The PDK used here is ASAP7 with modified .lib files: the timing, capacitance and power values were changed, while the .lef, .gds and wire RC files are unchanged. All results below are for the modified .lib, and differ from what the original PDK gives.

[config.mk]
export PLATFORM = asap7
export DESIGN_NAME = serial_add_driver_flat
export DESIGN_NICKNAME = d
export VERILOG_FILES = /design/src/rtl/serial_add_pkg.sv /design/src/rtl/serial_add_driver_if.sv /design/src/rtl/serial_shift_reg.sv /design/src/rtl/serial_add_driver.sv /design/src/flat_wrapper.sv
export SDC_FILE = /design/constraint.sdc
export NUM_CORES = 1
export LEC_CHECK = 0
export BUFFER_PORTS_ARGS = -buffer_cell BUFx2_ASAP7_75t_R
export CAP_MARGIN = 20
export CELL_PAD_IN_SITES_DETAIL_PLACEMENT = 1
export CELL_PAD_IN_SITES_GLOBAL_PLACEMENT = 2
export CORE_ASPECT_RATIO = 0.5
export CORE_MARGIN = 1.5
export CORE_UTILIZATION = 34
export CORNER = TC
export DETAILED_ROUTE_END_ITERATION = 8
export GPL_TIMING_DRIVEN = 0
export PLACE_DENSITY_LB_ADDON = 0.2
export SLEW_MARGIN = 20
export SYNTH_ARGS = -nofsm -noshare
export SYNTH_HDL_FRONTEND = slang
export SYNTH_HIERARCHICAL = 1
export SYNTH_MINIMUM_KEEP_SIZE = 0
export SYNTH_SLANG_ARGS = --single-unit
export TC_NLDM_LIB_FILES = /design/modified/asap7sc7p5t_AO_RVT_TT_nldm_211120.lib /design/modified/asap7sc7p5t_INVBUF_RVT_TT_nldm_220122.lib /design/modified/asap7sc7p5t_OA_RVT_TT_nldm_211120.lib /design/modified/asap7sc7p5t_SIMPLE_RVT_TT_nldm_211120.lib /design/modified/asap7sc7p5t_SEQ_RVT_TT_nldm_220123.lib
[constraint.sdc]
# times in ps, capacitances in fF
create_clock -name clk -period 270 [get_ports clk]
set_input_delay 27 -clock clk [delete_from_list [all_inputs] [get_ports clk]]
set_output_delay 27 -clock clk [all_outputs]
set_load 2 [all_outputs]
[src/rtl/serial_add_pkg.sv]
// Shared types and constants for the bit-serial adder driver: FSM states,
// counter sizing helper and output reset values.
package serial_add_pkg;

    typedef enum logic [1:0] {
        IDLE,
        SHIFT,
        DRAIN,
        DONE
    } state_t;

    localparam int unsigned DEF_WIDTH     = 8;
    localparam int unsigned DEF_ADDER_LAT = 1;

    // Counter spans SHIFT plus DRAIN: 0 .. WIDTH+ADDER_LAT-1
    function automatic int unsigned cnt_width(input int unsigned width, input int unsigned lat);
        return $clog2(width + lat + 1);
    endfunction

    localparam int unsigned DEF_CNT_W = cnt_width(DEF_WIDTH, DEF_ADDER_LAT);

    localparam logic RST_IN_READY  = 1'b1;
    localparam logic RST_OUT_VALID = 1'b0;
    localparam logic RST_SER       = 1'b0;
    localparam logic RST_COUT      = 1'b0;
    localparam logic RST_ERR       = 1'b0;

endpackage

[src/rtl/serial_add_driver_if.sv]
// Parallel operand/result handshakes and serial adder lines of serial_add_driver.
// master = the driver block, slave = its environment (datapath + serial adder).
interface serial_add_driver_if #(
    parameter int unsigned WIDTH = 8
);
    logic             in_valid;
    logic             in_ready;
    logic [WIDTH-1:0] a;
    logic [WIDTH-1:0] b;
    logic             cin;
    logic             ser_a;
    logic             ser_b;
    logic             ser_cin;
    logic             ser_first;
    logic             ser_sum;
    logic             ser_cout;
    logic             out_valid;
    logic             out_ready;
    logic [WIDTH-1:0] sum;
    logic             cout;
    logic             err;

    modport master (
        input  in_valid, a, b, cin, ser_sum, ser_cout, out_ready,
        output in_ready, ser_a, ser_b, ser_cin, ser_first, out_valid, sum, cout, err
    );

    modport slave (
        output in_valid, a, b, cin, ser_sum, ser_cout, out_ready,
        input  in_ready, ser_a, ser_b, ser_cin, ser_first, out_valid, sum, cout, err
    );

endinterface

[src/rtl/serial_shift_reg.sv]
// WIDTH-bit right shift register with parallel load; serial data enters at
// the MSB and leaves from the LSB.
module serial_shift_reg #(
    parameter int unsigned WIDTH = 8
) (
    input  logic             clk,
    input  logic             rst_n,
    input  logic             i_load,
    input  logic [WIDTH-1:0] i_load_data,
    input  logic             i_shift_en,
    input  logic             i_ser_in,
    output logic             o_ser_out,
    output logic [WIDTH-1:0] o_q
);

    logic [WIDTH-1:0] r_q;

    always_ff @(posedge clk or negedge rst_n) begin
        if (!rst_n) begin
            r_q <= '0;
        end else if (i_load) begin
            r_q <= i_load_data;
        end else if (i_shift_en) begin
            r_q <= {i_ser_in, r_q[WIDTH-1:1]};
        end
    end

    assign o_ser_out = r_q[0];
    assign o_q       = r_q;

endmodule

[src/rtl/serial_add_driver.sv]
// Bit-serial transmit/collect controller for a clocked serial full adder.
// Optional SELF_CHECK_EN: compares the collected result with a reference adder.
module serial_add_driver
    import serial_add_pkg::*;
#(
    parameter int unsigned WIDTH     = DEF_WIDTH,
    parameter int unsigned ADDER_LAT = DEF_ADDER_LAT
) (
    input  logic                clk,
    input  logic                rst_n,
    serial_add_driver_if.master bus
);

    localparam int unsigned     CNT_W      = cnt_width(WIDTH, ADDER_LAT);
    localparam logic [CNT_W-1:0] SHIFT_LAST = CNT_W'(WIDTH - 1);
    localparam logic [CNT_W-1:0] LAST_CNT   = CNT_W'(WIDTH + ADDER_LAT - 1);

    state_t           r_state;
    state_t           w_state_nxt;
    logic [CNT_W-1:0] r_cnt;
    logic             r_cin;
    logic [WIDTH-1:0] r_sum;
    logic             r_cout;

    logic             w_accept;
    logic             w_busy;
    logic             w_sample;
    logic             w_last;
    logic             w_a_ser;
    logic             w_b_ser;
    logic             w_sum_ser_out;
    logic [WIDTH-1:0] w_a_q;
    logic [WIDTH-1:0] w_b_q;
    logic [WIDTH-1:0] w_sum_q;
    logic             w_unused;

    always_ff @(posedge clk or negedge rst_n) begin
        if (!rst_n) r_state <= IDLE;
        else        r_state <= w_state_nxt;
    end

    always_comb begin
        w_state_nxt   = r_state;
        bus.in_ready  = 1'b0;
        bus.out_valid = RST_OUT_VALID;
        bus.ser_a     = RST_SER;
        bus.ser_b     = RST_SER;
        bus.ser_cin   = RST_SER;
        bus.ser_first = RST_SER;
        case (r_state)
            IDLE: begin
                bus.in_ready = RST_IN_READY;
                if (bus.in_valid) w_state_nxt = SHIFT;
            end
            SHIFT: begin
                bus.ser_a = w_a_ser;
                bus.ser_b = w_b_ser;
                if (r_cnt == '0) begin
                    bus.ser_first = 1'b1;
                    bus.ser_cin   = r_cin;
                end
                if (r_cnt == SHIFT_LAST) w_state_nxt = (ADDER_LAT > 0) ? DRAIN : DONE;
            end
            DRAIN: begin
                if (r_cnt == LAST_CNT) w_state_nxt = DONE;
            end
            DONE: begin
                bus.out_valid = 1'b1;
                if (bus.out_ready) w_state_nxt = IDLE;
            end
            default: w_state_nxt = IDLE;
        endcase
    end

    assign w_accept = (r_state == IDLE) && bus.in_valid;
    assign w_busy   = (r_state == SHIFT) || (r_state == DRAIN);
    assign w_last   = w_busy && (r_cnt == LAST_CNT);

    // Sum bit i returns ADDER_LAT cycles after it was driven
    generate
        if (ADDER_LAT == 0) begin : g_sample_nolat
            assign w_sample = w_busy;
        end else begin : g_sample_lat
            assign w_sample = w_busy && (r_cnt >= CNT_W'(ADDER_LAT));
        end
    endgenerate

    always_ff @(posedge clk or negedge rst_n) begin
        if (!rst_n) begin
            r_cnt <= '0;
            r_cin <= RST_SER;
        end else begin
            r_cnt <= w_busy ? r_cnt + CNT_W'(1) : '0;
            if (w_accept) r_cin <= bus.cin;
        end
    end

    // Output copy is taken on the final sample so sum stays stable while the next operation shifts
    always_ff @(posedge clk or negedge rst_n) begin
        if (!rst_n) begin
            r_sum  <= '0;
            r_cout <= RST_COUT;
        end else if (w_last) begin
            r_sum  <= {bus.ser_sum, w_sum_q[WIDTH-1:1]};
            r_cout <= bus.ser_cout;
        end
    end

    assign bus.sum  = r_sum;
    assign bus.cout = r_cout;

    serial_shift_reg #(.WIDTH(WIDTH)) u_piso_a (
        .clk         (clk),
        .rst_n       (rst_n),
        .i_load      (w_accept),
        .i_load_data (bus.a),
        .i_shift_en  (r_state == SHIFT),
        .i_ser_in    (1'b0),
        .o_ser_out   (w_a_ser),
        .o_q         (w_a_q)
    );

    serial_shift_reg #(.WIDTH(WIDTH)) u_piso_b (
        .clk         (clk),
        .rst_n       (rst_n),
        .i_load      (w_accept),
        .i_load_data (bus.b),
        .i_shift_en  (r_state == SHIFT),
        .i_ser_in    (1'b0),
        .o_ser_out   (w_b_ser),
        .o_q         (w_b_q)
    );

    serial_shift_reg #(.WIDTH(WIDTH)) u_sipo_sum (
        .clk         (clk),
        .rst_n       (rst_n),
        .i_load      (w_accept),
        .i_load_data ('0),
        .i_shift_en  (w_sample),
        .i_ser_in    (bus.ser_sum),
        .o_ser_out   (w_sum_ser_out),
        .o_q         (w_sum_q)
    );

    assign w_unused = ^{w_a_q, w_b_q, w_sum_ser_out, w_sum_q[0]};

`ifdef SELF_CHECK_EN
    logic [WIDTH:0] r_ref;
    logic           r_err;

    always_ff @(posedge clk or negedge rst_n) begin
        if (!rst_n) begin
            r_ref <= '0;
            r_err <= RST_ERR;
        end else begin
            if (w_accept) r_ref <= {1'b0, bus.a} + {1'b0, bus.b} + (WIDTH + 1)'(bus.cin);
            if (w_last && ({bus.ser_cout, bus.ser_sum, w_sum_q[WIDTH-1:1]} != r_ref)) r_err <= 1'b1;
        end
    end

    assign bus.err = r_err;
`else
    assign bus.err = RST_ERR;
`endif

endmodule

[src/flat_wrapper.sv]
// flat-port wrapper written by rule: the top's interface ports become plain ports
module serial_add_driver_flat import serial_add_pkg::*;
#(
    parameter int unsigned WIDTH     = DEF_WIDTH,
    parameter int unsigned ADDER_LAT = DEF_ADDER_LAT
)
  (clk, rst_n, bus_in_valid, bus_a, bus_b, bus_cin, bus_ser_sum, bus_ser_cout, bus_out_ready, bus_in_ready, bus_ser_a, bus_ser_b, bus_ser_cin, bus_ser_first, bus_out_valid, bus_sum, bus_cout, bus_err);
  serial_add_driver_if #(.WIDTH(WIDTH)) bus_i ();
  input  logic clk;
  input  logic rst_n;
  input wire logic [$bits(bus_i.in_valid)-1:0] bus_in_valid;
  input wire logic [$bits(bus_i.a)-1:0] bus_a;
  input wire logic [$bits(bus_i.b)-1:0] bus_b;
  input wire logic [$bits(bus_i.cin)-1:0] bus_cin;
  input wire logic [$bits(bus_i.ser_sum)-1:0] bus_ser_sum;
  input wire logic [$bits(bus_i.ser_cout)-1:0] bus_ser_cout;
  input wire logic [$bits(bus_i.out_ready)-1:0] bus_out_ready;
  output wire logic [$bits(bus_i.in_ready)-1:0] bus_in_ready;
  output wire logic [$bits(bus_i.ser_a)-1:0] bus_ser_a;
  output wire logic [$bits(bus_i.ser_b)-1:0] bus_ser_b;
  output wire logic [$bits(bus_i.ser_cin)-1:0] bus_ser_cin;
  output wire logic [$bits(bus_i.ser_first)-1:0] bus_ser_first;
  output wire logic [$bits(bus_i.out_valid)-1:0] bus_out_valid;
  output wire logic [$bits(bus_i.sum)-1:0] bus_sum;
  output wire logic [$bits(bus_i.cout)-1:0] bus_cout;
  output wire logic [$bits(bus_i.err)-1:0] bus_err;
  assign bus_i.in_valid = bus_in_valid;
  assign bus_i.a = bus_a;
  assign bus_i.b = bus_b;
  assign bus_i.cin = bus_cin;
  assign bus_i.ser_sum = bus_ser_sum;
  assign bus_i.ser_cout = bus_ser_cout;
  assign bus_i.out_ready = bus_out_ready;
  assign bus_in_ready = bus_i.in_ready;
  assign bus_ser_a = bus_i.ser_a;
  assign bus_ser_b = bus_i.ser_b;
  assign bus_ser_cin = bus_i.ser_cin;
  assign bus_ser_first = bus_i.ser_first;
  assign bus_out_valid = bus_i.out_valid;
  assign bus_sum = bus_i.sum;
  assign bus_cout = bus_i.cout;
  assign bus_err = bus_i.err;
  serial_add_driver #(.WIDTH(WIDTH), .ADDER_LAT(ADDER_LAT)) u_core (.clk(clk), .rst_n(rst_n), .bus(bus_i));
endmodule
[asap7_excerpts/config.mk]
# Excerpt of asap7/config.mk
# The design's config.mk overrides what is set with ?=.
export DONT_USE_CELLS          = *x1p*_ASAP7* *xp*_ASAP7*
export DONT_USE_CELLS          += SDF* ICG*
export IO_PLACER_H             ?= M4
export IO_PLACER_V             ?= M5
export PLACE_DENSITY ?= 0.60
export MIN_ROUTING_LAYER       ?= M2
export MIN_CLK_ROUTING_LAYER   ?= M4
export MAX_ROUTING_LAYER       ?= M7
[asap7_excerpts/tech.lef]
# Excerpt of asap7/lef/asap7_tech_1x_201209.lef
LAYER M1
  TYPE ROUTING ;
  DIRECTION VERTICAL ;
  PITCH 0.036 ;
  WIDTH 0.018 ;
END M1
LAYER M2
  TYPE ROUTING ;
  DIRECTION HORIZONTAL ;
  WIDTH 0.018 ;
  PITCH 0.045 0.036 ;
END M2
LAYER M3
  TYPE ROUTING ;
  DIRECTION VERTICAL ;
  PITCH 0.036 ;
  WIDTH 0.018 ;
END M3
LAYER M4
  TYPE ROUTING ;
  DIRECTION HORIZONTAL ;
  PITCH 0.048 ;
  WIDTH 0.024 ;
END M4
LAYER M5
  TYPE ROUTING ;
  DIRECTION VERTICAL ;
  PITCH 0.048 ;
  WIDTH 0.024 ;
END M5
LAYER M6
  TYPE ROUTING ;
  DIRECTION HORIZONTAL ;
  PITCH 0.064 ;
  WIDTH 0.032 ;
END M6
LAYER M7
  TYPE ROUTING ;
  DIRECTION VERTICAL ;
  PITCH 0.064 ;
  WIDTH 0.032 ;
  TYPE ROUTING ;
  DIRECTION VERTICAL ;
END M7
# Excerpt of asap7/lef/asap7sc7p5t_28_R_1x_220121a.lef
SITE asap7sc7p5t
  CLASS CORE ;
  SIZE 0.054 BY 0.270 ;
END asap7sc7p5t
[asap7_excerpts/setRC.tcl]
# Excerpt of asap7/setRC.tcl
# Resistance in kohm and capacitance in fF, per um of wire. Final timing uses extracted values instead.
set_layer_rc -layer M2 -resistance 4.62311E-02 -capacitance 1.84542E-01
set_layer_rc -layer M3 -resistance 3.63251E-02 -capacitance 1.53955E-01
set_layer_rc -layer M4 -resistance 2.03083E-02 -capacitance 1.89434E-01
set_layer_rc -layer M5 -resistance 1.93005E-02 -capacitance 1.71593E-01
set_layer_rc -layer M6 -resistance 1.18619E-02 -capacitance 1.76146E-01
set_layer_rc -layer M7 -resistance 1.25311E-02 -capacitance 1.47030E-01
set_wire_rc -signal -resistance 3.23151E-02 -capacitance 1.73323E-01
set_wire_rc -clock -resistance 5.13971E-02 -capacitance 1.44549E-01
[asap7_excerpts/modified/cells.lib]
/* modified .lib: these are not the original PDK's values */
/* Excerpt of the modified library that the flow read. Cells: for some kinds of gate, the type with
   the most instances after synthesis of the first run. Some cells of the worst setup path after
   layout of the first run are included. Some of that path's arcs have their delay table, with only
   the index points near the path's slews and loads. The other tables are samples, cut to their
   first index points. Units and nominal conditions, the same in each file, are given once. Other
   cells, attributes and tables are omitted. */
/* /design/modified/asap7sc7p5t_AO_RVT_TT_nldm_211120.lib (modified) */
library (asap7sc7p5t_AO_RVT_TT_nldm_211120) {
  delay_model : table_lookup;
  capacitive_load_unit (1,ff);
  leakage_power_unit : "1pW";
  time_unit : "1ps";
  voltage_unit : "1V";
  input_threshold_pct_fall : 50;
  input_threshold_pct_rise : 50;
  nom_voltage : 0.7;
  output_threshold_pct_fall : 50;
  output_threshold_pct_rise : 50;
  slew_lower_threshold_pct_fall : 10;
  slew_lower_threshold_pct_rise : 10;
  slew_upper_threshold_pct_fall : 90;
  slew_upper_threshold_pct_rise : 90;
  lu_table_template (delay_template_7x7_x1) {
    variable_1 : input_net_transition;
    variable_2 : total_output_net_capacitance;
  }
  cell (AO21x1_ASAP7_75t_R) {
    area : 0.08748;
    leakage_power () {
      value : 97.0664;
    }
    pin (Y) {
      direction : output;
      function : "(A1 * A2) + (B)";
      timing () {
        related_pin : "A1";
        timing_sense : positive_unate;
        timing_type : combinational;
        cell_rise (delay_template_7x7_x1) {
          index_1 ("5, 10");
          index_2 ("0.72, 1.44, 2.88");
          values ( \
            "15.6505, 18.7223, 24.3041", \
            "16.6904, 19.7607, 25.3374" \
          );
        }
      }
    }
    pin (A1) {
      direction : input;
      capacitance : 0.505983;
    }
    pin (A2) {
      direction : input;
      capacitance : 0.518718;
    }
    pin (B) {
      direction : input;
      capacitance : 0.519371;
    }
  }
}
/* /design/modified/asap7sc7p5t_INVBUF_RVT_TT_nldm_220122.lib (modified) */
library (asap7sc7p5t_INVBUF_RVT_TT_nldm_211120) {
  lu_table_template (delay_template_7x7_x1) {
    variable_1 : input_net_transition;
    variable_2 : total_output_net_capacitance;
  }
  cell (BUFx2_ASAP7_75t_R) {
    area : 0.0729;
    leakage_power () {
      value : 54.5704;
    }
    pin (Y) {
      direction : output;
      function : "A";
      timing () {
        related_pin : "A";
        timing_sense : positive_unate;
        timing_type : combinational;
        cell_rise (delay_template_7x7_x1) {
          index_1 ("10, 20, 40");
          index_2 ("1.44, 2.88");
          values ( \
            "16.2869, 19.112", \
            "19.0986, 21.9429", \
            "23.761, 26.6944" \
          );
        }
      }
    }
    pin (A) {
      direction : input;
      capacitance : 0.737305;
    }
  }
  cell (INVx1_ASAP7_75t_R) {
    area : 0.04374;
    leakage_power () {
      value : 39.3923;
    }
    pin (Y) {
      direction : output;
      function : "!A";
      timing () {
        related_pin : "A";
        timing_sense : negative_unate;
        timing_type : combinational;
        cell_rise (delay_template_7x7_x1) {
          index_1 ("20, 40");
          index_2 ("2.88, 5.76, 11.52");
          values ( \
            "17.355, 26.6151, 45.1343", \
            "23.1536, 32.7688, 51.2607" \
          );
        }
      }
    }
    pin (A) {
      direction : input;
      capacitance : 0.762511;
    }
  }
}
/* /design/modified/asap7sc7p5t_OA_RVT_TT_nldm_211120.lib (modified) */
library (asap7sc7p5t_OA_RVT_TT_nldm_211120) {
  lu_table_template (delay_template_7x7_x1) {
    variable_1 : input_net_transition;
    variable_2 : total_output_net_capacitance;
  }
  power_lut_template (power_template_7x7_x1) {
    variable_1 : input_transition_time;
    variable_2 : total_output_net_capacitance;
  }
  cell (OA211x2_ASAP7_75t_R) {
    area : 0.11664;
    leakage_power () {
      value : 126.757;
    }
    pin (Y) {
      direction : output;
      function : "(A1 * B * C) + (A2 * B * C)";
      timing () {
        related_pin : "A1";
        timing_sense : positive_unate;
        timing_type : combinational;
        cell_rise (delay_template_7x7_x1) {
          index_1 ("5, 10");
          index_2 ("1.44, 2.88");
          values ( \
            "20.3184, 23.5519", \
            "21.4066, 24.6443" \
          );
        }
      }
      internal_power () {
        related_pin : "C";
        when : "(!A1 * A2 * B)";
        rise_power (power_template_7x7_x1) {
          index_1 ("5, 10");
          index_2 ("1.44, 2.88, 5.76");
          values ( \
            "0.209819, 0.216711, 0.225516", \
            "0.207621, 0.214668, 0.224079" \
          );
        }
      }
    }
    pin (A1) {
      direction : input;
      capacitance : 0.551544;
    }
    pin (A2) {
      direction : input;
      capacitance : 0.584106;
    }
    pin (B) {
      direction : input;
      capacitance : 0.445008;
    }
    pin (C) {
      direction : input;
      capacitance : 0.457033;
    }
  }
}
/* /design/modified/asap7sc7p5t_SIMPLE_RVT_TT_nldm_211120.lib (modified) */
library (asap7sc7p5t_SIMPLE_RVT_TT_nldm_211120) {
  lu_table_template (delay_template_7x7_x1) {
    variable_1 : input_net_transition;
    variable_2 : total_output_net_capacitance;
  }
  power_lut_template (power_template_7x7_x1) {
    variable_1 : input_transition_time;
    variable_2 : total_output_net_capacitance;
  }
  cell (AND2x2_ASAP7_75t_R) {
    area : 0.08748;
    leakage_power () {
      value : 67.4037;
    }
    pin (Y) {
      direction : output;
      function : "(A * B)";
    }
    pin (A) {
      direction : input;
      capacitance : 0.662157;
    }
    pin (B) {
      direction : input;
      capacitance : 0.721061;
    }
  }
  cell (AND2x4_ASAP7_75t_R) {
    area : 0.1458;
    pin (Y) {
      direction : output;
      function : "(A * B)";
      timing () {
        related_pin : "B";
        timing_sense : positive_unate;
        timing_type : combinational;
        cell_rise (delay_template_7x7_x1) {
          index_1 ("40, 80");
          index_2 ("5.76, 11.52, 23.04");
          values ( \
            "28.7398, 34.4828, 45.0981", \
            "34.6245, 40.2912, 51.0145" \
          );
        }
      }
    }
    pin (A) {
      direction : input;
      capacitance : 1.40126;
    }
    pin (B) {
      direction : input;
      capacitance : 1.35139;
    }
  }
  cell (AND4x1_ASAP7_75t_R) {
    area : 0.10206;
    pin (Y) {
      direction : output;
      function : "(A * B * C * D)";
      timing () {
        related_pin : "C";
        timing_sense : positive_unate;
        timing_type : combinational;
        cell_rise (delay_template_7x7_x1) {
          index_1 ("5, 10, 20, 40");
          index_2 ("0.72, 1.44");
          values ( \
            "26.2104, 29.956", \
            "27.1341, 30.8683", \
            "28.7756, 32.5076", \
            "31.7835, 35.5505" \
          );
        }
      }
    }
    pin (A) {
      direction : input;
      capacitance : 0.814629;
    }
    pin (B) {
      direction : input;
      capacitance : 0.756954;
    }
    pin (C) {
      direction : input;
      capacitance : 0.752546;
    }
    pin (D) {
      direction : input;
      capacitance : 0.777857;
    }
  }
  cell (NAND2x1_ASAP7_75t_R) {
    area : 0.08748;
    leakage_power () {
      value : 47.4425;
    }
    pin (Y) {
      direction : output;
      function : "(!A) + (!B)";
      timing () {
        related_pin : "A";
        timing_sense : negative_unate;
        timing_type : combinational;
        cell_rise (delay_template_7x7_x1) {
          index_1 ("5, 10, 20");
          index_2 ("0.72, 1.44");
          values ( \
            "10.6884, 13.7415", \
            "12.4553, 15.6086", \
            "16.2232, 19.3171" \
          );
        }
      }
      internal_power () {
        related_pin : "B";
        rise_power (power_template_7x7_x1) {
          index_1 ("5, 10, 20");
          index_2 ("0.72, 1.44");
          values ( \
            "0.207468, 0.215721", \
            "0.199306, 0.205772", \
            "0.191231, 0.196151" \
          );
        }
      }
    }
    pin (A) {
      direction : input;
      capacitance : 1.03969;
    }
    pin (B) {
      direction : input;
      capacitance : 1.03985;
    }
  }
  cell (NOR2x1_ASAP7_75t_R) {
    area : 0.08748;
    leakage_power () {
      value : 43.4933;
    }
    pin (Y) {
      direction : output;
      function : "(!A * !B)";
      timing () {
        related_pin : "A";
        timing_sense : negative_unate;
        timing_type : combinational;
        cell_rise (delay_template_7x7_x1) {
          index_1 ("5, 10");
          index_2 ("0.72, 1.44, 2.88");
          values ( \
            "9.59102, 12.4904, 18.2021", \
            "11.1448, 14.0671, 19.8085" \
          );
        }
      }
    }
    pin (A) {
      direction : input;
      capacitance : 1.0314;
    }
    pin (B) {
      direction : input;
      capacitance : 1.0477;
    }
  }
  cell (OR3x1_ASAP7_75t_R) {
    area : 0.08748;
    leakage_power () {
      value : 48.4054;
    }
    pin (Y) {
      direction : output;
      function : "(A) + (B) + (C)";
      timing () {
        related_pin : "A";
        timing_sense : positive_unate;
        timing_type : combinational;
        cell_rise (delay_template_7x7_x1) {
          index_1 ("5, 10");
          index_2 ("0.72, 1.44");
          values ( \
            "13.8369, 17.0196", \
            "15.5796, 18.7563" \
          );
        }
      }
    }
    pin (A) {
      direction : input;
      capacitance : 0.66249;
    }
    pin (B) {
      direction : input;
      capacitance : 0.619429;
    }
    pin (C) {
      direction : input;
      capacitance : 0.61975;
    }
  }
  cell (TIEHIx1_ASAP7_75t_R) {
    area : 0.04374;
    leakage_power () {
      value : 0.710235;
    }
    pin (H) {
      direction : output;
      function : "1";
    }
  }
  cell (XNOR2x1_ASAP7_75t_R) {
    area : 0.17496;
    leakage_power () {
      value : 127.791;
    }
    pin (Y) {
      direction : output;
      function : "(A * B) + (!A * !B)";
      timing () {
        related_pin : "A";
        timing_sense : positive_unate;
        timing_type : combinational;
        when : "B";
        cell_rise (delay_template_7x7_x1) {
          index_1 ("5, 10");
          index_2 ("0.72, 1.44");
          values ( \
            "19.4415, 21.6332", \
            "20.8894, 22.9847" \
          );
        }
      }
    }
    pin (A) {
      direction : input;
      capacitance : 1.59554;
    }
    pin (B) {
      direction : input;
      capacitance : 1.59217;
    }
  }
}
/* /design/modified/asap7sc7p5t_SEQ_RVT_TT_nldm_220123.lib (modified) */
library (asap7sc7p5t_SEQ_RVT_TT_nldm_220123) {
  lu_table_template (delay_template_7x7) {
    variable_1 : input_net_transition;
    variable_2 : total_output_net_capacitance;
  }
  power_lut_template (passive_power_template_7x1) {
    variable_1 : input_transition_time;
  }
  cell (DFFASRHQNx1_ASAP7_75t_R) {
    area : 0.37908;
    leakage_power () {
      value : 129.85;
    }
    pin (QN) {
      direction : output;
      function : "IQN";
      timing () {
        related_pin : "CLK";
        timing_sense : non_unate;
        timing_type : rising_edge;
        cell_fall (delay_template_7x7) {
          index_1 ("20, 40");
          index_2 ("1.44, 2.88");
          values ( \
            "65.1134, 74.4754", \
            "70.9484, 80.3131" \
          );
        }
      }
    }
    pin (CLK) {
      direction : input;
      capacitance : 0.532334;
      internal_power () {
        when : "(!D * !RESETN * !SETN * !QN)";
        rise_power (passive_power_template_7x1) {
          index_1 ("5, 10");
          values ( \
            "0.291045, 0.287878" \
          );
        }
      }
    }
    pin (D) {
      direction : input;
      capacitance : 0.645931;
    }
    pin (RESETN) {
      direction : input;
      capacitance : 0.850758;
    }
    pin (SETN) {
      direction : input;
      capacitance : 1.24137;
    }
    ff (IQN,IQNN) {
      clear : "!SETN";
      clocked_on : "CLK";
      next_state : "!D";
      preset : "!RESETN";
    }
  }
}
The following results are with the modified .lib, not the original.
==> The excerpt's cells in the synthesized netlist of the first run <==
{ "synth_cell_usage": {"columns": ["cell", "n", "area_um2"], "rows": [
  ["DFFASRHQNx1", 40, 15.163],
  ["INVx1", 40, 1.750],
  ["NAND2x1", 22, 1.925],
  ["OA211x2", 21, 2.449],
  ["AO21x1", 18, 1.575],
  ["AND2x2", 8, 0.700],
  ["OR3x1", 7, 0.612],
  ["AND4x1", 6, 0.612],
  ["NOR2x1", 5, 0.437],
  ["BUFx2", 4, 0.292],
  ["TIEHIx1", 4, 0.175],
  ["XNOR2x1", 1, 0.175],
  ["other types (17)", 47, 5.817],
  ["all cells", 223, 31.682]
]} }

==> Worst setup path after layout of the first run, arc by arc <==
Loads are pin plus wire capacitance. Wire resistance can move a delay away from a plain table lookup.
{ "layout_launch": {"kind": "reg-to-output", "launch_clock_arrival_ps": 50.1} }
{ "layout_path_arcs": {"columns": ["cell", "pins", "edges", "wire_delay_in_ps", "input_transition_ps", "output_load_fF", "cell_delay_ps"], "rows": [
  ["DFFASRHQNx1", "CLK to QN", "rise to fall", 0.0, 22.2, 2.81, 74.5],
  ["INVx1", "A to Y", "fall to rise", 0.3, 39.2, 5.40, 31.2],
  ["AND2x4", "B to Y", "rise to rise", 0.2, 45.0, 5.99, 29.4],
  ["AND4x1", "C to Y", "rise to rise", 1.0, 17.8, 0.97, 29.7],
  ["BUFx2", "A to Y", "rise to rise", 0.1, 16.2, 2.14, 19.3]
]} }
{ "layout_capture": {"t_arrival_ps": 235.9, "t_required_ps": 243.0, "setup_slack_ps": 7.1} }

The following results are with the modified .lib, not the original.
==> metrics list, run 1 <==
- Cell area after synthesis: 30.7 sq um
- The final count of pins violating max slew is 0.
- CTS tree: built
- Crit path required time: 243 ps
* Final Critical Period: 263 ps
- The worst register-to-register path has a depth of 9.
- Leakage power figure: 14.2 nW
* Period utilization: 97.4%
- Via count of the first global-routing pass: 2226
- Cell count after synthesis: 213
- Fraction of layout instances using a drive strength above 1: 41.2%
- Overall die height: 9.72 um
* Switching share of total power: 35.3%
- Placed Cells incl. Taps: 342
- Grouping stages by cell kind, the critical path spends the most delay in flip-flops.
* Number of hold violations in the final report: 0
* Post-DRT Antenna Nets: 0
* Logic depth of the worst setup path including buffers: 4
* Peak per-stage delay on the critical path: 75 ps
* Htree depth: 2
- Switching pwr: 0.000463 W
- Number of vias in the routed layout: 2292
* DR pass1 iterations: 3
- Port buffering added 37 buffers.
- Counting along the longest clock path gives a buffer depth of 2.
- Each instance of the synthesized netlist takes up on average 0.144 sq um.
- The finished cells cover 40.0 sq um.
- The die is 16.4 um wide.
* Post-detailed-placement cell area: 36.7 sq um
- After detailed routing, the number of vias per cell comes to 6.06.
- In this run the critical register-to-register path is launched from u_core/r_state[0]$_DFFE_PN0P_.
* Sequential fraction of design power: 30.7%
- The initialized floorplan defines 24 standard-cell rows.
- 39 I/O pins were placed.
* Critical Path Fanout Max: 6
- Final Setup Violations: 0
* Routed wire length per instance: 1.75 um
* GR Layer Usage M3: 9.97%
* Worst Setup End Kind: output pin
- Chain of cells forming the critical path: INVx1, AND2x4, AND4x1, BUFx2
* Clock skew after layout: 3.08 ps
- The clock network accounts for 9.0% of the total power.
* Setup tns final: 0 ps
- For this configuration, the core starts out at a cell density of 35.3%.
* Critical-path cell with the highest stage delay: DFFASRHQNx1_ASAP7_75t_R
* Post-detailed-placement half-perimeter wirelength: 460 um
- Clock latency on the worst-skew pair: 50 ps
* Element type at the critical path start: flop
- Max Cap Violations: 0
- Worst EP arrival: 236 ps
* Gr usage total: 5.17%
* Class of the most critical setup path: reg -> out
- The net count of the finished layout is 352.
- Entering global routing, the biggest net connects 40 pins.
- 0 antenna diodes ended up in the layout.
* Worst-path clk slew: 22 ps
* Number of remaining DRC errors: 0
- In this run, the number of DRC markers left after iteration 0 of detailed routing was 59.
* Achievable frequency: 3800 MHz
- After the flow finishes, the layout carries non-filler instances totaling 378.
- At the pin with the least slew margin, the transition time is 183 ps.
- Area of the die: 160 sq um
- Launching instance or port of the critical path: u_core/r_state[0]$_DFFE_PN0P_
- Min Hold Slack: 1.27 ps
- Final routed wirelength across all metal layers: 660 um
- Area growth from synthesis to final layout: 30.4%
* Area of the core: 86.8 sq um
* GR Layer Usage M2: 11.7%
- Clock root buffer: BUFx4_ASAP7_75t_R
* Path type of the worst min-delay path: in -> async
* GR Overflow Total: 0
* Global-route wire length before repair: 1060 um
* Warnings, synthesis: 36
- Global-route M4 utilization: 1.88%
- Setup repair after global routing could not meet its margin everywhere.
- For this run, the share of the core covered by cells in the final layout is 46.1%.
- In this run the most used layer during global routing was M2.
- Run status: completed
- The number of buffers and inverters on the critical path is 2.
* Slew headroom: 42.8%
* CTS Buf Count: 5
- Sinks on the clock net: 39
- Cell-internal power: 0.000847 W
- Routability-driven placement finished with a final weighted congestion of 0.521.
- Peak supply drop: 5.96 mV
- Pwr Density: 32800 nW/um^2
- Logic gate share of total power: 60.3%
## sequential cells by signal, indices dropped and copies added, names as in the netlist
| name | cells |
|---|---|
| u_core/u_piso_b/o_q | 8 |
| u_core/u_piso_a/o_q | 8 |
| u_core/bus.cout | 1 |
| u_core/r_cnt | 4 |
| u_core/bus.sum | 8 |
| u_core/r_state | 2 |
| u_core/r_cin | 1 |
| u_core/u_sipo_sum/o_q | 7 |
## metal layers
layer	wire, um	part of all wire (%)	vias to the layer above
M7	0	0	-
M6	0	0	0
M5	25	3.8	0
M4	33	5.0	31
M3	312	47	79
M2	290	44	1299
M1	-	-	883
## worst paths after layout
check                      slack [ps]                                   end
max in group asynchronous         225  u_core/u_sipo_sum/o_q[4]$_DFFE_PN0P_
setup reg to reg                    9  u_core/u_sipo_sum/o_q[4]$_DFFE_PN0P_
hold / removal                      1    u_core/u_piso_b/o_q[4]$_DFFE_PN0P_
min in group clk                    5    u_core/u_piso_a/o_q[0]$_DFFE_PN0P_
setup / recovery                    7                           bus_ser_cin
hold reg to reg                    68           u_core/bus.cout$_DFFE_PN0P_
## worst register-to-register path: cells and delay by family (launching register included)
family / cells / stage delay (ps)
flip-flops: 1 / 74
AO/OA/AOI/OAI: 3 / 50
buffers and inverters: 4 / 82
AND/OR/NAND/NOR: 1 / 10
XOR/XNOR: 1 / 28
## metrics by stage
stage	worst slack, ps	power (W)
6_report	7.06	0.00131
5_1_grt	-0.294	0.00136
4_1_cts	1.10	0.00131
3_5_place_dp	-18.9	0.00116
3_3_place_gp	-17.2	0.00116
2_1_floorplan	-4.49	0.00106
## layout by cell type, fill, tap and decap left out, types with 10 or more instances in the layout
cell type,n
INVx1_ASAP7_75t_R,37
NAND2x1_ASAP7_75t_R,21
OA211x2_ASAP7_75t_R,20
AO21x1_ASAP7_75t_R,17
AO21x2_ASAP7_75t_R,10
TIEHIx1_ASAP7_75t_R,39
TIELOx1_ASAP7_75t_R,10
DFFASRHQNx1_ASAP7_75t_R,39
BUFx3_ASAP7_75t_R,12
BUFx2_ASAP7_75t_R,57
## what timing repair did
item	CTS	global route
pin swaps	0	2
setup buffers	7	3
hold buffers	18	0
gates resized for setup	2	0
endpoints found under the hold margin	18	0
setup endpoints to repair	25	7
## cell type report
cell class	instances	area, sq um
tie	49	2.14
multi-input combinational	122	12.7
timing repair buffer	65	4.88
tap	48	1.40
fill	593	46.8
clock buffer	8	0.933
inverter	38	1.68
buffer	9	1.47
sequential	39	14.8
## power groups by stage
| stage | Clock (W) | Combinational [W] | Sequential [W] |
|---|---|---|---|
| 2_1_floorplan | 0 | 0.000650 | 0.000410 |
| 3_3_place_gp | 0 | 0.000739 | 0.000417 |
| 3_5_place_dp | 0 | 0.000743 | 0.000419 |
| 4_1_cts | 0.000121 | 0.000784 | 0.000405 |
| 5_1_grt | 0.000125 | 0.000824 | 0.000408 |
| 6_report | 0.000118 | 0.000790 | 0.000402 |
No activity file was read; power rests on OpenSTA's default activity.
==> run 2: changes to the inputs <==
Settings changed: CORE_MARGIN 1.5 to 1, SETUP_SLACK_MARGIN set to 15.0.
The following results are with the modified .lib, not the original.
==> metrics list, run 2 (synthesis gave the netlist of run 1 again) <==
- The maximum number of buffers from clock root to sink is 2 (unchanged).
- The root cell of the clock tree is BUFx4_ASAP7_75t_R (unchanged).
- The family with the most delay on the worst path is buffers and inverters (was flip-flops).
- The class of the most critical hold timing path is in -> async (unchanged).
- Element type at the critical path start: flop (unchanged)
- Routed wire length per instance: 1.61 um (was 1.75 um)
- Pwr Density: 32800 nW/um^2 (about the same)
- Number of vias in the routed layout: 2286 (was 2292)
* Launching instance or port of the critical path: u_core/r_state[1]$_DFFE_PN0P_ (was u_core/r_state[0]$_DFFE_PN0P_)
- The detailed placement HPWL is 429 um (was 460 um).
- Gr usage total: 5.95% (was 5.17%)
* Area of the die: 134 sq um (was 160 sq um)
- The ratio of cells with drive above 1 in the final layout was 43.6% (was 41.2%).
- Final routed wirelength across all metal layers: 620 um (was 660 um)
* Slew @ Worst Pin: 169 ps (was 183 ps)
- The number of I/O port buffers is 37 (unchanged).
* CTS Buf Count: 5 (unchanged)
- The clock tree from TritonCTS is built (unchanged).
- Achievable frequency: 3930 MHz (was 3800 MHz)
* Post-detailed-placement cell area: 36.7 sq um (unchanged)
* Most common cell after layout, fill and taps aside: BUFx2_ASAP7_75t_R (unchanged)
- FF-to-FF Start: u_core/r_state[1]$_DFFE_PN0P_ (was u_core/r_state[0]$_DFFE_PN0P_)
- Via count of the first global-routing pass: 2302 (was 2226)
- The die outline height was 8.72 um (was 9.72 um).
- The tightest slew margin relative to the limit came to 47.3% (was 42.8%).
- RR Endpoint: u_core/u_sipo_sum/o_q[4]$_DFFE_PN0P_ (unchanged)
* Peak per-stage delay on the critical path: 69 ps (was 75 ps)
- Initial core utilization: 35.3% (unchanged)
- Violated checks: hold timing
- The layout overhead on the synthesized area was 33.1% (was 30.4%).
- The maximum clock skew at final layout is 3.63 ps (was 3.08 ps).
* Peak supply drop: 5.95 mV (was 5.96 mV)
- Setup tns final: 0 ps (unchanged)
- The depth of the CTS H-tree was 2 (unchanged).
- The depth of the most critical reg-to-reg path is 9 (unchanged).
* Number of remaining DRC errors: 0 (unchanged)
* Max-slew violations: 0 (unchanged)
* # IOs: 39 (unchanged)
- The worst setup slack for register-to-register paths was 16 ps (was 9 ps).
* Class of the most critical setup path: reg -> reg (was reg -> out)
- The most numerous cell type found on the critical path is BUFx3_ASAP7_75t_R.
- Worst EP arrival: 288 ps (was 236 ps)
- Min Hold Slack: -0.659 ps (was 1.27 ps)
- The detailed-route vias per instance is 5.94 (was 6.06).
- The initial detailed-routing violation count was 42 (was 59).
* Final Instance Count excl. Fillers: 385 (was 378)
* Logic depth of the worst setup path including buffers: 9 (was 4)
* Setup repair after global routing missed its margin: true (unchanged)
- The cell count after placement is 342 (unchanged).
- The final period utilization is 94.2% (was 97.4%).
- Post-DRT Antenna Nets: 0 (unchanged)
- Critical-path cell with the highest stage delay: DFFASRHQNx1_ASAP7_75t_R (unchanged)
- The count of final hold-check violations was 3 (was 0).
- The core outline area was 86.8 sq um (unchanged).
* Number of nets in the layout: 359 (was 352)
- The antenna diode count was 0 (unchanged).
- The critical path buffer and inverter count came to 4 (was 2).
- Horizontal die dimension: 15.4 um (was 16.4 um)
- Pin count of the biggest net entering global routing: 40 (unchanged)
- The data required time at the worst endpoint was 303 ps (was 243 ps).
- The time the final worst path needs with I/O delays and setup is 254 ps (was 263 ps).
- The total congestion overflow came to 0 (unchanged).
* Worst-path clk slew: 22 ps (about the same)
- Most frequent cells in the layout: 57 x BUFx2_ASAP7_75t_R, 39 x DFFASRHQNx1_ASAP7_75t_R, 39 x TIEHIx1_ASAP7_75t_R (unchanged)
- DR pass1 iterations: 2 (was 3)
* Critical Path Fanout Max: 7 (was 6)
- The end point of the critical path is u_core/u_sipo_sum/o_q[4]$_DFFE_PN0P_ (was bus_ser_cin).
- The routability-driven placement congestion ratio came to 0.522 (was 0.521).
* Worst Setup End Kind: flop (was output pin)
* Post-route cell area: 40.8 sq um (was 40.0 sq um)
- Final Setup Violations: 0 (unchanged)
- Clock latency on the worst-skew pair: 51 ps (was 50 ps)
- Sinks on the clock net: 39 (unchanged)
- Chain of cells forming the critical path: BUFx3, XOR2x1, BUFx3, OA21x2, BUFx6f, BUFx12f, NAND2x2, OA211x2, AO21x2 (was INVx1, AND2x4, AND4x1, BUFx2).
- Leakage power figure: 14.7 nW (was 14.2 nW)
- The max-cap check violation count is 0 (unchanged).
* Global-route wire length before repair: 1030 um (was 1060 um)
* Num rows: 24 (unchanged)
- Run status: finished with violations (was completed)
==> run 2: through the flow <==
| step | setup WS (ps) | hold WS (ps) | power, W | utilization [%] |
|---|---|---|---|---|
| floorplan | -4.40 | 5.20 | 0.00106 | - |
| global placement | -16.8 | 46.8 | 0.00115 | 42.3 |
| detailed placement | -22.0 | 46.9 | 0.00116 | 42.3 |
| CTS | 13.7 | 1.44 | 0.00132 | 46.2 |
| global route | 12.0 | 2.40 | 0.00139 | 47.0 |
| finish | 15.7 | -0.659 | 0.00134 | 47.0 |
==> run 2: cell type report <==
class / instances / area, sq um
Inverter: 38 / 1.71
Buffer: 9 / 1.47
Fill cell: 592 / 46.0
Timing Repair Buffer: 72 / 5.51
Sequential cell: 39 / 14.8
Tie cell: 49 / 2.14
Tap cell: 48 / 1.40
Multi-Input combinational cell: 122 / 12.9
Clock buffer: 8 / 0.933
==> run 2: power breakdown <==
part	internal (W)	switching, W	leakage, nW
Sequential	0.000337	0.0000621	3.17
Combinational	0.000475	0.000347	11.1
Clock	0.0000533	0.0000646	0.457
==> run 2: routing by layer <==
metal  GRT usage, %  part of all wire (%)  wire length (um)
M2             13.5                    45               278
M3             11.4                    46               285
M4             2.18                   5.5                34
M5             2.07                   3.7                23
M6                0                     0                 0
M7                0                     0                 0
==> run 2: what timing repair did <==
item	CTS	global route
hold endpoints to repair	18	0
pin swaps	1	4
gates resized for setup	3	4
gates cloned	0	1
hold buffers	18	0
setup buffers	11	5
endpoints found under the setup margin	27	5
==> run 2: worst min-delay path by stage <==
stage	cells after the start	to	slack [ps]	startpoint
2_1_floorplan	0	u_core/bus.cout$_DFFE_PN0P_	5	rst_n
3_3_place_gp	2	u_core/u_piso_a/o_q[7]$_DFFE_PN0P_	47	bus_a[7]
3_5_place_dp	2	u_core/u_piso_b/o_q[7]$_DFFE_PN0P_	47	bus_b[7]
4_1_cts	1	u_core/bus.cout$_DFFE_PN0P_	1	rst_n
5_1_grt	1	u_core/bus.cout$_DFFE_PN0P_	2	rst_n
6_report	1	u_core/bus.sum[0]$_DFFE_PN0P_	-0.7	rst_n
==> run 3: changes to the inputs <==
Settings changed: PLACE_DENSITY set to 0.88, PLACE_DENSITY_LB_ADDON 0.2 to not set, SKIP_LAST_GASP set to 1.
The following results are with the modified .lib, not the original.
==> metrics list, run 3 (synthesis gave the netlist of run 1 again) <==
- The routability-driven placement congestion ratio was 0.525 (was 0.522).
* Sequential fraction of design power: 29.9% (was 29.8%)
- Number of remaining DRC errors: 0 (unchanged)
- Sinks on the clock net: 39 (unchanged)
- Worst Setup End Kind: flop (unchanged)
* Sequential cell area: 14.8 sq um (unchanged)
- Pin count of the biggest net entering global routing: 40 (unchanged)
- Area of the core: 86.8 sq um (unchanged)
- The clock slew seen by the registers of the worst setup and hold paths came to 22 ps (about the same).
- The max-cap check violation count is 0 (unchanged).
* Crit path required time: 303 ps (about the same)
- The critical path class is reg -> reg (unchanged).
- Setup repair after global routing missed its margin: true (unchanged)
* Clk network pwr share: 8.1% (was 8.8%)
- The area of the die is 134 sq um (unchanged).
- Violated checks: hold timing (unchanged).
- Cell type group with the largest total delay on the critical path: buffers and inverters (unchanged)
- The worst setup slack for register-to-register paths is 12 ps (was 16 ps).
- Htree depth: 2 (unchanged)
- Number of vias in the routed layout: 2346 (was 2286)
* Number of inserted filler cells in the final layout: 571 (was 592)
- Switching share of total power: 35.7% (was 35.3%)
- The worst supply voltage drop on vdd was 6.19 mV (was 5.95 mV).
- The transition time at the pin with the least slew margin is 175 ps (was 169 ps).
- Element type at the critical path start: flop (unchanged)
- The floorplan row count was 24 (unchanged).
- Cell-internal power: 0.000854 W (was 0.000866 W)
* RR Endpoint: u_core/u_sipo_sum/o_q[3]$_DFFE_PN0P_ (was u_core/u_sipo_sum/o_q[4]$_DFFE_PN0P_)
- Number of cell instances on the worst register-to-register path: 9 (unchanged)
- # IOs: 39 (unchanged)
- Number of vias per cell: 6.08 (was 5.94)
- Clock latency on the worst-skew pair: 51 ps (about the same)
- Period utilization: 95.7% (was 94.2%)
- Clock skew after layout: 3.13 ps (was 3.63 ps)
* Setup tns final: 0 ps (unchanged)
- The power density over cell area was 32800 nW/um^2 (about the same).
* Final routed wirelength across all metal layers: 655 um (was 620 um)
* Launching instance or port of the critical path: u_core/r_state[0]$_DFFE_PN0P_ (was u_core/r_state[1]$_DFFE_PN0P_)
- The final count of pins violating max slew was 0 (unchanged).
- Logic depth of the worst setup path including buffers: 9 (unchanged)
* Min Hold Slack: -0.0832 ps (was -0.659 ps)
- DR pass1 iterations: 3 (was 2)
- GR Overflow Total: 0 (unchanged)
- The via count of the first global-routing pass was 2293 (was 2302).
- The end point of the critical path is u_core/u_sipo_sum/o_q[3]$_DFFE_PN0P_ (was u_core/u_sipo_sum/o_q[4]$_DFFE_PN0P_).
* Clock root buffer: BUFx4_ASAP7_75t_R (unchanged)
- Global-route wire length before repair: 1070 um (was 1030 um)
* Final Critical Period: 258 ps (was 254 ps)
- The net switching power came to 0.000473 W (about the same).
- The net total in the final layout is 360 (was 359).
- The utilization of the core after routing came to 46.7% (was 47.0%).
* M2 Wirelength: 281 um (was 278 um)
- Most frequent cells in the layout: 58 x BUFx2_ASAP7_75t_R, 39 x DFFASRHQNx1_ASAP7_75t_R, 39 x TIEHIx1_ASAP7_75t_R (was 57 x BUFx2_ASAP7_75t_R, 39 x DFFASRHQNx1_ASAP7_75t_R, 39 x TIEHIx1_ASAP7_75t_R)
- Slew headroom: 45.3% (was 47.3%)
- Peak per-stage delay on the critical path: 72 ps (was 69 ps)
* Area of combinational cells with multiple inputs: 12.6 sq um (was 12.9 sq um)
- Most Frequent Cell on Critical Path: BUFx3_ASAP7_75t_R (unchanged)
- Post-DRT Antenna Nets: 0 (unchanged)
- Chain of cells forming the critical path: BUFx3, XOR2x1, BUFx3, OA21x2, BUFx6f, BUFx12f, NAND2x1, OA211x2, AO21x2 (was BUFx3, XOR2x1, BUFx3, OA21x2, BUFx6f, BUFx12f, NAND2x2, OA211x2, AO21x2).
- The initial detailed-routing violation count is 22 (was 42).
- The minimum setup slack in the final design came to 11.7 ps (was 15.7 ps).
* Gr usage total: 6.20% (was 5.95%)
- Most common cell after layout, fill and taps aside: BUFx2_ASAP7_75t_R (unchanged)
* Horizontal die dimension: 15.4 um (unchanged)
- FF-to-FF Start: u_core/r_state[0]$_DFFE_PN0P_ (was u_core/r_state[1]$_DFFE_PN0P_)
* Worst EP arrival: 291 ps (was 288 ps)
- The top fanout value on the critical path was 7 (unchanged).
- The detailed placement HPWL is 452 um (was 429 um).
* Initial core utilization: 35.3% (unchanged)
* Overall die height: 8.72 um (unchanged)
- Path type of the worst min-delay path: in -> async (unchanged)
* Run status: finished with violations (unchanged)
* Longest Clk Path Bufs: 2 (unchanged)
- The ratio of cells with drive above 1 in the final layout is 43.2% (was 43.6%).
* Logic gate share of total power: 62.0% (was 61.4%)
- Buffers and inverters on the worst path: 4 (unchanged)
* Area growth from synthesis to final layout: 32.2% (was 33.1%)
* IO Port Bufs: 37 (unchanged)
- The routed length per placed instance came to 1.70 um (was 1.61 um).
- Critical-path cell with the highest stage delay: DFFASRHQNx1_ASAP7_75t_R (unchanged)
- The count of final hold-check violations came to 1 (was 3).
- The static leakage was 14.5 nW (was 14.7 nW).
- CTS Buf Count: 5 (unchanged)
- The count of endpoints failing setup in the final report was 0 (unchanged).
* Total inserted antenna cells: 0 (unchanged)
- The M3 wire length is 308 um (was 285 um).
- Minimum setup slack after placement: -19.2 ps (was -22.0 ps)
- The maximum operating frequency was 3870 MHz (was 3930 MHz).
- M4 wire length: 28 um (was 34 um)
- The clock tree from TritonCTS is built (unchanged).
-- run 3: cell types whose count changed in the layout (fill, tap and decap cells not counted), sizes merged --
cell  delta
BUF      +1
-- run 3: worst min path at each step --
stage / startpoint / to / slack (ps)
CTS: rst_n / u_core/u_piso_a/o_q[7]$_DFFE_PN0P_ / 1
floorplan: rst_n / u_core/bus.cout$_DFFE_PN0P_ / 5
global route: rst_n / u_core/u_piso_a/o_q[7]$_DFFE_PN0P_ / 0.3
finish: rst_n / u_core/u_piso_a/o_q[7]$_DFFE_PN0P_ / -0.08
global placement: bus_b[7] / u_core/u_piso_b/o_q[7]$_DFFE_PN0P_ / 47
detailed placement: bus_b[7] / u_core/u_piso_b/o_q[7]$_DFFE_PN0P_ / 47
-- run 3: stage by stage --
stage               total power (W)  cells  area, sq um
finish                      0.00133    386         40.5
global route                0.00137    386         40.5
CTS                         0.00132    383         40.2
detailed placement          0.00116    342         36.7
global placement            0.00115    342         36.7
floorplan                   0.00106    257         32.6
-- run 3: layout make-up --
| cell class | count | area share, % |
|---|---|---|
| Buffer | 9 | 3.63 |
| Clock buffer | 8 | 1.98 |
| Inverter | 38 | 4.21 |
| Multi-Input combinational cell | 122 | 31.2 |
| Sequential cell | 39 | 36.5 |
| Tap cell | 48 | 3.45 |
| Tie cell | 49 | 5.29 |
| Timing Repair Buffer | 73 | 13.8 |
-- run 3: power groups by stage --
| stage | Sequential (W) | Combinational [W] | Clock (W) |
|---|---|---|---|
| floorplan | 0.000410 | 0.000650 | 0 |
| global placement | 0.000416 | 0.000734 | 0 |
| detailed placement | 0.000419 | 0.000743 | 0 |
| CTS | 0.000397 | 0.000810 | 0.000110 |
| global route | 0.000402 | 0.000854 | 0.000116 |
| finish | 0.000397 | 0.000823 | 0.000108 |
-- run 3: worst register-to-register path, stage delays in order (launching register included) --
cell and delay [ps]:
DFFASRHQNx1_ASAP7_75t_R 72, BUFx3_ASAP7_75t_R 25, XOR2x1_ASAP7_75t_R 28, BUFx3_ASAP7_75t_R 19, OA21x2_ASAP7_75t_R 15, BUFx6f_ASAP7_75t_R 19, BUFx12f_ASAP7_75t_R 18, NAND2x1_ASAP7_75t_R 9
OA211x2_ASAP7_75t_R 22, AO21x2_ASAP7_75t_R 15
-- run 3: layer usage --
| layer | part of all wire [%] | vias to the layer above | global-route usage (%) |
|---|---|---|---|
| M2 | 43 | 1333 | 13.6 |
| M7 | 0 | - | 0 |
| M1 | - | 898 | - |
| M5 | 5.5 | 0 | 3.01 |
| M4 | 4.3 | 38 | 1.67 |
| M6 | 0 | 0 | 0 |
| M3 | 47 | 77 | 12.0 |
-- run 3: what timing repair did --
item,4_1_cts,5_1_grt
hold buffers,18,0
setup buffers,15,2
endpoints found under the setup margin,27,11
gates resized for setup,1,2
gates cloned,0,1
pin swaps,1,3
hold endpoints to repair,18,0
